[src/rtl/ncl_boundary_pkg.sv]
// ---------------------------------------------------------------------------
// ncl_boundary_pkg
// Shared definitions for the clocked <-> NCL boundary blocks.
//   tx_state_e       : transmitter sequencing states
//   KI_RFD / KI_RFN  : meaning of the downstream completion signal
//   TIMEOUT_DEFAULT  : default watchdog limit per ki phase, in clk cycles
//   dr_rails_t       : {t, f} dual-rail pair, sized for the widest word
//   dr_encode()      : single-rail word -> dual-rail DATA wavefront
// ---------------------------------------------------------------------------
package ncl_boundary_pkg;

  typedef enum logic [2:0] {
    WAIT_RFD,
    IDLE,
    DATA,
    NUL,
    ERR
  } tx_state_e;

  localparam logic KI_RFD = 1'b1;  // downstream requests DATA
  localparam logic KI_RFN = 1'b0;  // downstream requests NULL

  localparam int unsigned TIMEOUT_DEFAULT = 1024;

  // Widest word the encoder handles; users slice the low WIDTH bits.
  localparam int unsigned DR_MAX_W = 64;

  typedef struct packed {
    logic [DR_MAX_W-1:0] t;
    logic [DR_MAX_W-1:0] f;
  } dr_rails_t;

  // DATA wavefront: rail1 carries the bit, rail0 its complement, so exactly
  // one rail per bit is high.
  function automatic dr_rails_t dr_encode(input logic [DR_MAX_W-1:0] d);
    dr_rails_t r;
    r.t = d;
    r.f = ~d;
    return r;
  endfunction

endpackage

[src/rtl/ncl_ki_sync.sv]
// ---------------------------------------------------------------------------
// ncl_ki_sync
// STAGES-deep flop chain bringing an asynchronous NCL completion signal into
// the clk domain. Resets to 0 (rfn), so a freshly reset sender never assumes
// the downstream is ready.
//   clk : sampling clock
//   rst : asynchronous, active-high reset
//   d   : asynchronous input (ki)
//   q   : synchronized output (ki_s), STAGES edges behind d
// STAGES must be at least 2.
// ---------------------------------------------------------------------------
module ncl_ki_sync #(
  parameter int unsigned STAGES = 2
) (
  input  logic clk,
  input  logic rst,
  input  logic d,
  output logic q
);

  logic [STAGES-1:0] sync_q;
  logic [STAGES-1:0] sync_d;

  always_comb begin
    sync_d = {sync_q[STAGES-2:0], d};
  end

  // NOTE: reset sits in the sensitivity list so it acts without a clock, and
  // sequential state is written with <= so every flop samples pre-edge values.
  always_ff @(posedge clk or posedge rst) begin
    if (rst) begin
      sync_q <= '0;
    end else begin
      sync_q <= sync_d;
    end
  end

  assign q = sync_q[STAGES-1];

endmodule

[src/rtl/sync2ncl_tx.sv]
// ---------------------------------------------------------------------------
// sync2ncl_tx
// Clocked-to-NCL boundary transmitter. Accepts single-rail words over
// valid/ready, drives each as a dual-rail DATA wavefront, then returns the
// rails to NULL, paced by the downstream completion signal ki.
//   clk       : single clock, rising edge
//   rst       : asynchronous, active-high reset
//   in_data   : single-rail word (WIDTH bits, WIDTH < 64)
//   in_valid  : in_data is valid
//   in_ready  : high exactly while IDLE; accept on in_valid && in_ready
//   out_t     : rail1 of each dual-rail bit
//   out_f     : rail0 of each dual-rail bit
//   ki        : async completion, 1 = rfd, 0 = rfn
//   err       : sticky watchdog error
//   tx_count  : completed DATA/NULL cycles, wraps at 16 bits
// Every output is a flop: the rails feed threshold gates directly, so no
// combinational glitch may reach them.
// ---------------------------------------------------------------------------
module sync2ncl_tx
  import ncl_boundary_pkg::*;
#(
  parameter int unsigned WIDTH       = 8,
  parameter int unsigned SYNC_STAGES = 2,
  parameter int unsigned TIMEOUT     = TIMEOUT_DEFAULT
) (
  input  logic             clk,
  input  logic             rst,
  input  logic [WIDTH-1:0] in_data,
  input  logic             in_valid,
  output logic             in_ready,
  output logic [WIDTH-1:0] out_t,
  output logic [WIDTH-1:0] out_f,
  input  logic             ki,
  output logic             err,
  output logic [15:0]      tx_count
);

  localparam logic [15:0] WDOG_LIMIT = 16'(TIMEOUT - 1);

  logic ki_s;

  ncl_ki_sync #(
    .STAGES(SYNC_STAGES)
  ) u_ki_sync (
    .clk(clk),
    .rst(rst),
    .d  (ki),
    .q  (ki_s)
  );

  // Encode at full package width; only the low WIDTH bits of each rail are
  // meaningful, the upper bits are discarded.
  logic [WIDTH-1:0]          enc_t;
  logic [WIDTH-1:0]          enc_f;
  logic [DR_MAX_W-WIDTH-1:0] enc_t_unused;
  logic [DR_MAX_W-WIDTH-1:0] enc_f_unused;

  assign {enc_t_unused, enc_t, enc_f_unused, enc_f} = dr_encode(DR_MAX_W'(in_data));

  tx_state_e        state_q,    state_d;
  logic [WIDTH-1:0] out_t_q,    out_t_d;
  logic [WIDTH-1:0] out_f_q,    out_f_d;
  logic             in_ready_q, in_ready_d;
  logic             err_q,      err_d;
  logic [15:0]      tx_count_q, tx_count_d;
  logic [15:0]      wdog_q,     wdog_d;

  // NOTE: every _d gets a default before the case, so no path leaves one
  // unassigned and no latch is inferred.
  always_comb begin
    state_d    = state_q;
    err_d      = err_q;
    tx_count_d = tx_count_q;

    case (state_q)
      WAIT_RFD: begin
        if (ki_s == KI_RFD) state_d = IDLE;
      end
      IDLE: begin
        if (in_valid && in_ready_q) state_d = DATA;
      end
      DATA: begin
        // The awaited ki_s edge takes priority over an expiring watchdog.
        if (ki_s == KI_RFN) begin
          state_d = NUL;
        end else if (wdog_q == WDOG_LIMIT) begin
          state_d = ERR;
          err_d   = 1'b1;
        end
      end
      NUL: begin
        if (ki_s == KI_RFD) begin
          state_d    = IDLE;
          tx_count_d = tx_count_q + 16'd1;
        end else if (wdog_q == WDOG_LIMIT) begin
          state_d = ERR;
          err_d   = 1'b1;
        end
      end
      ERR: begin
        state_d = ERR;
      end
      default: begin
        state_d = WAIT_RFD;
      end
    endcase

    // Rails are a pure function of the next state: NULL everywhere except
    // DATA, loaded once on entry and held until the state is left.
    if (state_d != DATA) begin
      out_t_d = '0;
      out_f_d = '0;
    end else if (state_q == DATA) begin
      out_t_d = out_t_q;
      out_f_d = out_f_q;
    end else begin
      out_t_d = enc_t;
      out_f_d = enc_f;
    end

    in_ready_d = (state_d == IDLE);

    // Watchdog restarts on every state entry and only runs while waiting
    // on the downstream.
    if (state_d != state_q) begin
      wdog_d = '0;
    end else if (state_q == DATA || state_q == NUL) begin
      wdog_d = wdog_q + 16'd1;
    end else begin
      wdog_d = wdog_q;
    end
  end

  always_ff @(posedge clk or posedge rst) begin
    if (rst) begin
      state_q    <= WAIT_RFD;
      out_t_q    <= '0;
      out_f_q    <= '0;
      in_ready_q <= 1'b0;
      err_q      <= 1'b0;
      tx_count_q <= '0;
      wdog_q     <= '0;
    end else begin
      state_q    <= state_d;
      out_t_q    <= out_t_d;
      out_f_q    <= out_f_d;
      in_ready_q <= in_ready_d;
      err_q      <= err_d;
      tx_count_q <= tx_count_d;
      wdog_q     <= wdog_d;
    end
  end

  assign out_t    = out_t_q;
  assign out_f    = out_f_q;
  assign in_ready = in_ready_q;
  assign err      = err_q;
  assign tx_count = tx_count_q;

endmodule

[config.mk]
export PLATFORM = asap7
export DESIGN_NAME = sync2ncl_tx
export DESIGN_NICKNAME = d
export VERILOG_FILES = /design/src/rtl/ncl_boundary_pkg.sv /design/src/rtl/ncl_ki_sync.sv /design/src/rtl/sync2ncl_tx.sv
export SDC_FILE = /design/constraint.sdc
export NUM_CORES = 1
export LEC_CHECK = 0
export BUFFER_PORTS_ARGS = -buffer_cell BUFx2_ASAP7_75t_R
export CORE_MARGIN = 2
export CORE_UTILIZATION = 62
export CORNER = TC
export DETAILED_ROUTE_END_ITERATION = 12
export PLACE_DENSITY = 0.85
export SETUP_SLACK_MARGIN = 2.0
export SYNTH_ARGS = -nofsm -noshare
export SYNTH_HDL_FRONTEND = slang
export SYNTH_SLANG_ARGS = --single-unit
[constraint.sdc]
# times in ps, capacitances in fF
create_clock -name clk -period 830 [get_ports clk]
set_input_delay 83 -clock clk [delete_from_list [all_inputs] [get_ports clk]]
set_output_delay 83 -clock clk [all_outputs]
set_load 10 [all_outputs]
# After elaboration in Yosys (flattened, before gate mapping)
# Index checks and enable logic that the tools add are counted.
[word_totals]
ff_bits = 55
out_inout_bits = 34
elab_cells = 45
in_bits = 12
[classes]
n_reduce_logical = 7
mux = 16
n_bitwise = 1
add_sub_neg = 2
eq_ne = 11
[ops]
columns = ["operator", "n"]
rows = [
  ["adder 16 x 1 -> 16 bit (second input constant)", 2],
  ["2-to-1 mux 16 bit", 2],
  ["2-to-1 mux 8 bit", 4],
  ["== test 16 x 10 -> 1 bit (second input constant)", 1],
  ["2-to-1 mux 3 bit", 5],
  ["case mux 3 bit (5 select lines)", 1],
  ["inverter 8 bit", 1],
  ["== test 3 x 1 -> 1 bit (second input constant)", 2],
  ["== test 3 x 2 -> 1 bit (second input constant)", 2],
  ["inequality test 2 bit (second input constant)", 2],
  ["nonzero test 2 bit", 2],
  ["== test 3 bit (second input constant)", 1],
  ["zero test 3 bit", 1],
  ["2-to-1 mux 1 bit", 3],
  ["inequality test 3 x 2 -> 1 bit (second input constant)", 1],
  ["inequality test 3 bit", 1],
  ["AND reduction 3 bit", 1],
  ["inequality test 2 x 1 -> 1 bit (second input constant)", 1],
  ["case mux 1 bit (2 select lines)", 1],
  ["AND reduction 2 bit", 1],
  ["logical AND 1 bit", 1],
  ["logical OR 1 bit", 1],
]

# Longest topological paths before layout
# Gate-level depths: netlist (run 1).
[depth]
depth_word = 6
depth_mapped = 8
ltp_nobuf = 5

# Modules after synthesis
# Synthesis (run 1) repeated with hierarchy kept, for this count alone.
[hier_totals]
hier_cells = 260
area_unflattened_um2 = 39.803
[modules_own_cells]
columns = ["module", "cells_per_inst", "area_per_inst_um2", "seq_area_each_um2", "instances"]
rows = [
  ["sync2ncl_tx", 254, 38.783, 20.091, 1],
  ["ncl_ki_sync", 6, 1.021, 0.758, 1],
]

# Worst setup path before layout (run 1)
# Ideal clock, no wire load.
[synth_timing]
path_kind = "reg-to-reg"
startpoint = "register wdog_q[0]"
endpoint = "register wdog_q[12]"
path_buffers = 2
synth_period_minus_slack_ps = 293.8
required_time_ps = 809.1
setup_slack_ps = 536.2
setup_time_ps = 20.9
t_arrival_ps = 273.0
stages_incl_launch_ff = 8
path_cell_list = "DFFASRHQNx1 > OR2x2 > OR3x1 > BUFx2 > OR3x1 > BUFx2 > XOR2x2 > AND3x1"
[synth_via]
elab_chain_cells = 6
elab_cells_between_ends = 10
cone_classes = "1 x add/sub; 2 x eq/ne; 6 x mux; 1 x reduce/logical"
[synth_rtl]
columns = ["element", "line_no", "text"]
rows = [
  ["start, declared", "sync2ncl_tx.sv:66", "logic [15:0] wdog_q, wdog_d;"],
  ["start signal, assigned", "sync2ncl_tx.sv:150", "wdog_q <= wdog_d;"],
  ["== test 16 x 10 -> 1 bit", "sync2ncl_tx.sv:86, sync2ncl_tx.sv:95", ""],
  ["2-to-1 mux 3 bit", "sync2ncl_tx.sv:86, sync2ncl_tx.sv:95", ""],
  ["2-to-1 mux 3 bit (on tied branches)", "sync2ncl_tx.sv:92, sync2ncl_tx.sv:84", ""],
  ["case mux 3 bit (5 select lines)", "sync2ncl_tx.sv:75", "case (state_q)"],
  ["inequality test 3 bit", "sync2ncl_tx.sv:125", "if (state_d != state_q) begin"],
  ["2-to-1 mux 16 bit or nonzero test 2 bit (tied branches)", "n/a", ""],
]
# Several ways; a longest one is shown, not always the timed one. The select of a mux whose other input is x is not followed.
# A chain may end at the register's enable or synchronous reset.

# Final worst setup path (run 1)
[layout_timing]
startpoint = "register state_q[0]"
endpoint = "register out_f_q[3], in the netlist out_f[3]"
[layout_via]
elab_chain_cells = 5
elab_cells_between_ends = 14
cone_classes = "6 x eq/ne; 7 x mux; 1 x reduce/logical"
[layout_rtl]
columns = ["element", "line_no", "text"]
rows = [
  ["start, declared", "sync2ncl_tx.sv:60", "tx_state_e state_q, state_d;"],
  ["start signal, assigned", "sync2ncl_tx.sv:144", "state_q <= state_d;"],
  ["2-to-1 mux 3 bit", "sync2ncl_tx.sv:86, sync2ncl_tx.sv:95", ""],
  ["2-to-1 mux 3 bit (on tied branches)", "sync2ncl_tx.sv:92, sync2ncl_tx.sv:84", ""],
  ["case mux 3 bit (5 select lines)", "sync2ncl_tx.sv:75", ""],
  ["inequality test 3 x 2 -> 1 bit", "sync2ncl_tx.sv:110", "if (state_d != DATA) begin"],
  ["inequality test 2 bit (no line) or 2-to-1 mux 8 bit (tied branches)", "n/a", ""],
  ["end signal, assigned", "sync2ncl_tx.sv:146", "out_f_q <= out_f_d;"],
  ["end, declared", "sync2ncl_tx.sv:62", "logic [WIDTH-1:0] out_f_q, out_f_d;"],
]
# Several ways; a longest one is shown, not always the timed one.

==> results of run 1 <==
==> layer usage <==
layer	global-route usage, %	vias up
M1	-	1015
M2	12.1	1479
M3	11.3	144
M4	2.78	44
M5	2.11	0
M6	0	0
M7	0	-
==> worst max-delay path: stages, from the launching register on <==
cell and delay [ps]:
DFFASRHQNx1 100, INVx1 33, OR3x1 109, NAND2x1 50
OA21x2 30, AND3x1 25
==> placed cells by master, fill, tap and decap left out, drive strengths merged <==
cell	instances
AOI21	3
NAND3	1
OA211	2
NAND2	12
OAI21	19
INV	49
OA21	10
OA31	1
AO21	3
DFFASRHQN	55
BUF	50
AND2	4
TIEHI	55
AND3	26
OR3	17
AND4	9
XOR2	6
OR2	8
OR4	8
XNOR2	16
NOR2	6
AOI22	1
OR5	4
==> sequential cells by signal, indices dropped and copies added, names as in the netlist <==
signal / flops
tx_count: 16
wdog_q: 16
out_f: 8
out_t: 8
state_q: 3
u_ki_sync.sync_q: 2
err: 1
in_ready: 1
==> area by class of cell <==
cell class | instances | share of cell area [%]
tap | 58 | 3.55
sequential | 55 | 43.7
tie | 55 | 5.04
clock buffer | 5 | 0.764
timing repair buffer | 45 | 6.88
multi-input combinational | 156 | 35.1
inverter | 46 | 4.34
clock inverter | 3 | 0.611
==> worst paths after layout <==
path	from	end	slack (ps)
max	state_q[0]	out_f[3]	464
min	ki	u_ki_sync.sync_q[0]	12
max reg2reg	state_q[0]	out_f[3]	464
min reg2reg	u_ki_sync.sync_q[0]	u_ki_sync.sync_q[1]	48
max in group asynchronous	rst	wdog_q[11]	709
min in group asynchronous	rst	wdog_q[15]	70
==> per-stage QoR <==
step | instance area [sq um] | utilization (%)
CTS | 47.7 | 75.7
floorplan | 43.3 | -
detailed placement | 47.0 | 74.7
finish | 47.7 | 75.7
global placement | 47.0 | 74.7
global route | 47.7 | 75.7
==> power groups by stage <==
stage	Combinational [mW]	Clock [mW]	Sequential [mW]
after floorplan	0.134	0	0.0843
after global placement	0.143	0	0.0892
after detailed placement	0.145	0	0.0895
after CTS	0.145	0.0350	0.0873
after global routing	0.150	0.0378	0.0887
final	0.144	0.0349	0.0874
==> cell families after synthesis <==
| group | count (synthesis) | synth area share (%) |
|---|---|---|
| AND/OR/NAND/NOR | 95 | 21.4 |
| buffers and inverters | 60 | 8.02 |
| flip-flops | 55 | 50.9 |
| AO/OA/AOI/OAI | 39 | 10.9 |
| XOR/XNOR | 22 | 8.66 |
| other | 1 | 0.107 |
==> impl_metrics.tcl, run 1 <==
set metrics [dict create \
    status "completed" \
    holdWs_ps 12.2 \
    yosys.area.top_type "DFFASRHQNx1" \
    cts_num_sinks 55 \
    initial_utilization_pct 65.0 \
    ant_nets 0 \
    cts_hold_buffers 0 \
    finalWirelength_um 699 \
    clk_pin_slew_ps 52 \
    synth_cell_types 28 \
    power_frac_comb_pct 54.1 \
    grt_overflow_total 0 \
    power_density_nw_per_um2 5590 \
    crit_arrival_ps 411 \
    insertion_delay_ps 61 \
    post_drt_wl_per_cell_um 1.65 \
    switching_share_pct 52.6 \
    cts_tree "done" \
    synthArstFlopShare_pct 100 \
    m3_length_um 343 \
    area_growth_pct 16.6 \
    yosysSeqAreaShare_pct 50.9 \
    grt_pass1_vias 2462 \
    die-area_sq_um 147 \
    cts_max_level 2 \
    rr_worst_depth 5 \
    p_clk_share_pct 13.1 \
    clockBufferDepth 2 \
    ys_top_cells_by_count "55 x DFFASRHQNx1, 45 x INVx1, 26 x AND3x1" \
    root_buffer "BUFx2" \
    cts_made_buffers 5 \
    fp.dieW_um 12.1 \
    power.total_mw 0.266 \
    multiInputGateArea_sq_um 16.8 \
    leakagePower_nw 31.6 \
    relSlewSlack_pct 27.0 \
    max_freq_ghz 2.73 \
    p_int_mw 0.126 \
    ys_ff_latch 55 \
    fin_crit_ps 366 \
    synth_cells 272 \
    io-pin-count 46 \
    final.setup.worst_slack_ps 464 \
    setup_viol_count_final 0 \
    tightest_slew_ps 234 \
    fin_skew_ps 7.24 \
    vias 2682 \
    wl_m2_um 242 \
    netlist_area_sq_um 40.9 \
    drive_gt1_share_pct 27.9 \
    hold_viol 0 \
    cts_setup_buffers 0 \
    gp_congestion 0.550 \
    finalNetCount 376 \
    tns_ps 0 \
    ys_top_cells_by_area "DFFASRHQNx1 51%, XNOR2x2 5.9%, AND3x1 5.6%, OAI21x1 5.4%, INVx1 4.8%" \
    ir_worst_vdd_v 0.00155 \
    cap_violations 0 \
    crit_required_ps 875 \
    vias_per_cell 6.34 \
    crit_path_end_kind "flop" \
    seqPwrFrac_pct 32.8 \
    dr.pass1.iters 4 \
    top_layer_used "M5" \
    syn_avg_cell_area_sq_um 0.150 \
    port_buffers 45 \
    grt_use_total_pct 5.78 \
    slew_violations 0 \
    rsz0062_at_grt "false" \
    start_kind "flop" \
    coreArea_sq_um 63.0 \
    worstHoldPathCells 1 \
    synth.most_common_cell "DFFASRHQNx1" \
    power.switching_mw 0.140 \
    die_h_um 12.1 \
    path_max_fanout 24 \
    synth_top_area_share_pct 50.9 \
    finalCritPeriodShare_pct 44.1 \
    placementRows 29 \
    synth_ff_type "DFFASRHQNx1" \
    dp_hpwl_um 525 \
    drt_iter0_markers 120 \
    diodes 0 \
    crit_type "reg -> reg" \
    drc_errors 0 \
    fillers 312 \
    ys_warn_count 1 \
    grt_max_degree 56 \
    place_ws_ps 470 \
    fin_cells 423 \
    regArea_sq_um 20.8 \
    grt_pass1_wl_um 1150 \
    wl_m4_um 73 \
    hold_class "in -> reg" \
    ctsResizeCount 0 \
    placed_cells 415 \
]
(Power assumes the default switching activity.)
==> inputs of run 2 (changes only) <==
--- a/config.mk
+++ b/config.mk
@@ -5,12 +5,13 @@
 export SDC_FILE = /design/constraint.sdc
 export NUM_CORES = 1
 export LEC_CHECK = 0
+export ABC_AREA = 1
 export BUFFER_PORTS_ARGS = -buffer_cell BUFx2_ASAP7_75t_R
 export CORE_MARGIN = 2
-export CORE_UTILIZATION = 62
+export CORE_UTILIZATION = 58
 export CORNER = TC
 export DETAILED_ROUTE_END_ITERATION = 12
-export PLACE_DENSITY = 0.85
+export PLACE_DENSITY = 0.79
 export SETUP_SLACK_MARGIN = 2.0
 export SYNTH_ARGS = -nofsm -noshare
 export SYNTH_HDL_FRONTEND = slang
==> constraint.sdc (replaced) <==
# times in ps, capacitances in fF
create_clock -name clk -period 340 [get_ports clk]
set_input_delay 34 -clock clk [delete_from_list [all_inputs] [get_ports clk]]
set_output_delay 34 -clock clk [all_outputs]
set_load 10 [all_outputs]
==> run 2 against run 1 <==
  * Sequential cell count is the same
  * Register-to-register slack lost 440 ps
  * Hold slack lost 8.5 ps
  * Critical path depth grew 3
  * Sequential power grew 130%
  * Critical path type unchanged
==> impl_metrics.tcl, run 2 <==
set metrics [dict create \
    start_kind "flop" \
    cp_slowest_cell "DFFASRHQNx1" \
    power_density_nw_per_um2 12800 \
    dp_hpwl_um 602 \
    final_area_sq_um 54.8 \
    rsz0062_at_grt "false" \
    place_area_sq_um 53.7 \
    ys_warn_count 1 \
    vias_per_cell 5.98 \
    coreArea_sq_um 76.5 \
    crit_chain "INVx2 -> NOR2x2 -> NAND2x1 -> NOR2x1 -> NAND2x1 -> NOR2x1 -> NAND2x1 -> XOR2x2" \
    synth.most_common_cell "DFFASRHQNx1" \
    fin_skew_ps 6.96 \
    post_drt_wl_per_cell_um 1.55 \
    cp_common_cell "NAND2x1" \
    clk_pin_slew_ps 49 \
    area_growth_pct 18.3 \
    port_buffers 45 \
    setup_viol_count_final 0 \
    final.setup.worst_slack_ps 26.6 \
    status "completed" \
    placed_cells 479 \
    grt_use_total_pct 5.83 \
    dr.pass1.iters 2 \
    fin_cells 490 \
    synth_cell_types 30 \
    placementRows 32 \
    ant_nets 0 \
    cts_setup_buffers 0 \
    post-route-util_pct 71.6 \
    synthArstFlopShare_pct 100 \
    gp_congestion 0.549 \
    path_max_fanout 7 \
    synth_ff_type "DFFASRHQNx1" \
    crit_arrival_ps 356 \
    grt_pass1_wl_um 1320 \
    cts_max_level 2 \
    syn_avg_cell_area_sq_um 0.147 \
    final_cell_mix "55 x DFFASRHQNx1, 55 x TIEHIx1, 53 x INVx1, 53 x BUFx2, 29 x NOR2x1" \
    synth_cells 316 \
    ir_worst_vdd_v 0.00422 \
    cts_num_sinks 55 \
    grt_pass1_vias 2832 \
    vias 2929 \
    finalCritPeriodShare_pct 92.2 \
    netlist_area_sq_um 46.3 \
    drc_errors 0 \
    relSlewSlack_pct 19.9 \
    yosysSeqAreaShare_pct 45.0 \
    crit_family "simple AND/OR/NAND/NOR gates" \
    crit_path_end_kind "flop" \
    cts_hold_buffers 3 \
    yosys.area.top_type "DFFASRHQNx1" \
    cts_tree "done" \
    hold_class "in -> reg" \
    fin_crit_ps 313 \
    hold_viol 0 \
    crit_required_ps 383 \
    grt_max_degree 56 \
    drive_gt1_share_pct 31.7 \
    die_h_um 12.9 \
    die-area_sq_um 167 \
    cap_violations 0 \
    max_freq_ghz 3.19 \
    tightest_slew_ps 256 \
    max_stage_delay_ps 86 \
    ctsResizeCount 0 \
    drt_iter0_markers 109 \
    fp.dieW_um 12.9 \
    ys_top_cells_by_count "55 x DFFASRHQNx1, 54 x INVx1, 29 x NOR2x1" \
    initial_utilization_pct 60.5 \
    worst-path-buf-inv 1 \
    cts_made_buffers 5 \
    insertion_delay_ps 59 \
    ys_ff_latch 55 \
    finalNetCount 437 \
    root_buffer "BUFx2" \
    place_ws_ps 34.3 \
    finalWirelength_um 761 \
    ys_top_cells_by_area "DFFASRHQNx1 45%, XOR2x2 6.9%, NOR2x1 5.5%, INVx1 5.1%, NOR2x2 4.1%" \
    tns_ps 0 \
    leakagePower_nw 37.2 \
    synth_top_area_share_pct 45.0 \
    io-pin-count 46 \
    slew_violations 0 \
    grt_overflow_total 0 \
    diodes 0 \
    crit_type "reg -> reg" \
    clockBufferDepth 2 \
]
==> run 2: area by class of cell <==
type,instances,area [sq um]
well taps,64,1.87
clock buffers,7,0.744
clock inverters,1,0.0729
inverters,61,2.81
tie cells,55,2.41
flip-flops and latches,55,20.8
multi-input cells,191,21.8
repair buffers,56,4.26
fillers,436,21.7
==> run 2: worst paths after layout <==
check	from	to	slack, ps	depth (start not counted)
worst max-delay path	state_q[2]	tx_count[4]	27	8
worst max register to register	state_q[2]	tx_count[4]	27	8
max in group asynchronous	rst	wdog_q[5]	261	2
min in group asynchronous	rst	wdog_q[11]	19	2
worst min-delay path	in_data[1]	out_t[1]	4	4
worst min register to register	u_ki_sync.sync_q[0]	u_ki_sync.sync_q[1]	44	1
==> run 2: layer usage <==
| layer | routed length [um] | GRT usage (%) | up-vias | part of all wire, % |
|---|---|---|---|---|
| M1 | - | - | 1155 | - |
| M3 | 376 | 11.6 | 133 | 49 |
| M6 | 0 | 0 | 0 | 0 |
| M2 | 293 | 13.5 | 1619 | 39 |
| M7 | 0 | 0 | - | 0 |
| M4 | 81 | 2.24 | 22 | 11 |
| M5 | 10 | 1.05 | 0 | 1.3 |
==> run 2: cells by family (layout without fill, tap and decap cells) <==
group,Yosys count,count (layout),synth area share (%)
AO/OA/AOI/OAI,46,46,10.5
buffers and inverters,69,125,7.90
XOR/XNOR,21,21,7.27
other,1,55,0.0944
AND/OR/NAND/NOR,124,124,29.2
flip-flops,55,55,45.0
==> run 2: metrics by stage <==
stage | total power [mW] | hold slack, ps
6_report | 0.701 | 3.76
4_1_cts | 0.707 | 2.05
2_1_floorplan | 0.555 | 23.6
3_3_place_gp | 0.608 | 39.4
3_5_place_dp | 0.612 | 39.5
5_1_grt | 0.728 | 0.107
==> run 2: report_power, final <==
part / switching (mW) / internal [mW] / leakage (nW)
Combinational: 0.283 / 0.122 / 28.1
Sequential: 0.0301 / 0.170 / 8.12
Clock: 0.0580 / 0.0385 / 0.964
==> run 2: worst register-to-register path, stage delays in order (launching register included) <==
cell	delay, ps
DFFASRHQNx1	86
INVx2	22
NOR2x2	22
NAND2x1	31
NOR2x1	34
NAND2x1	33
NOR2x1	23
NAND2x1	22
XOR2x2	26
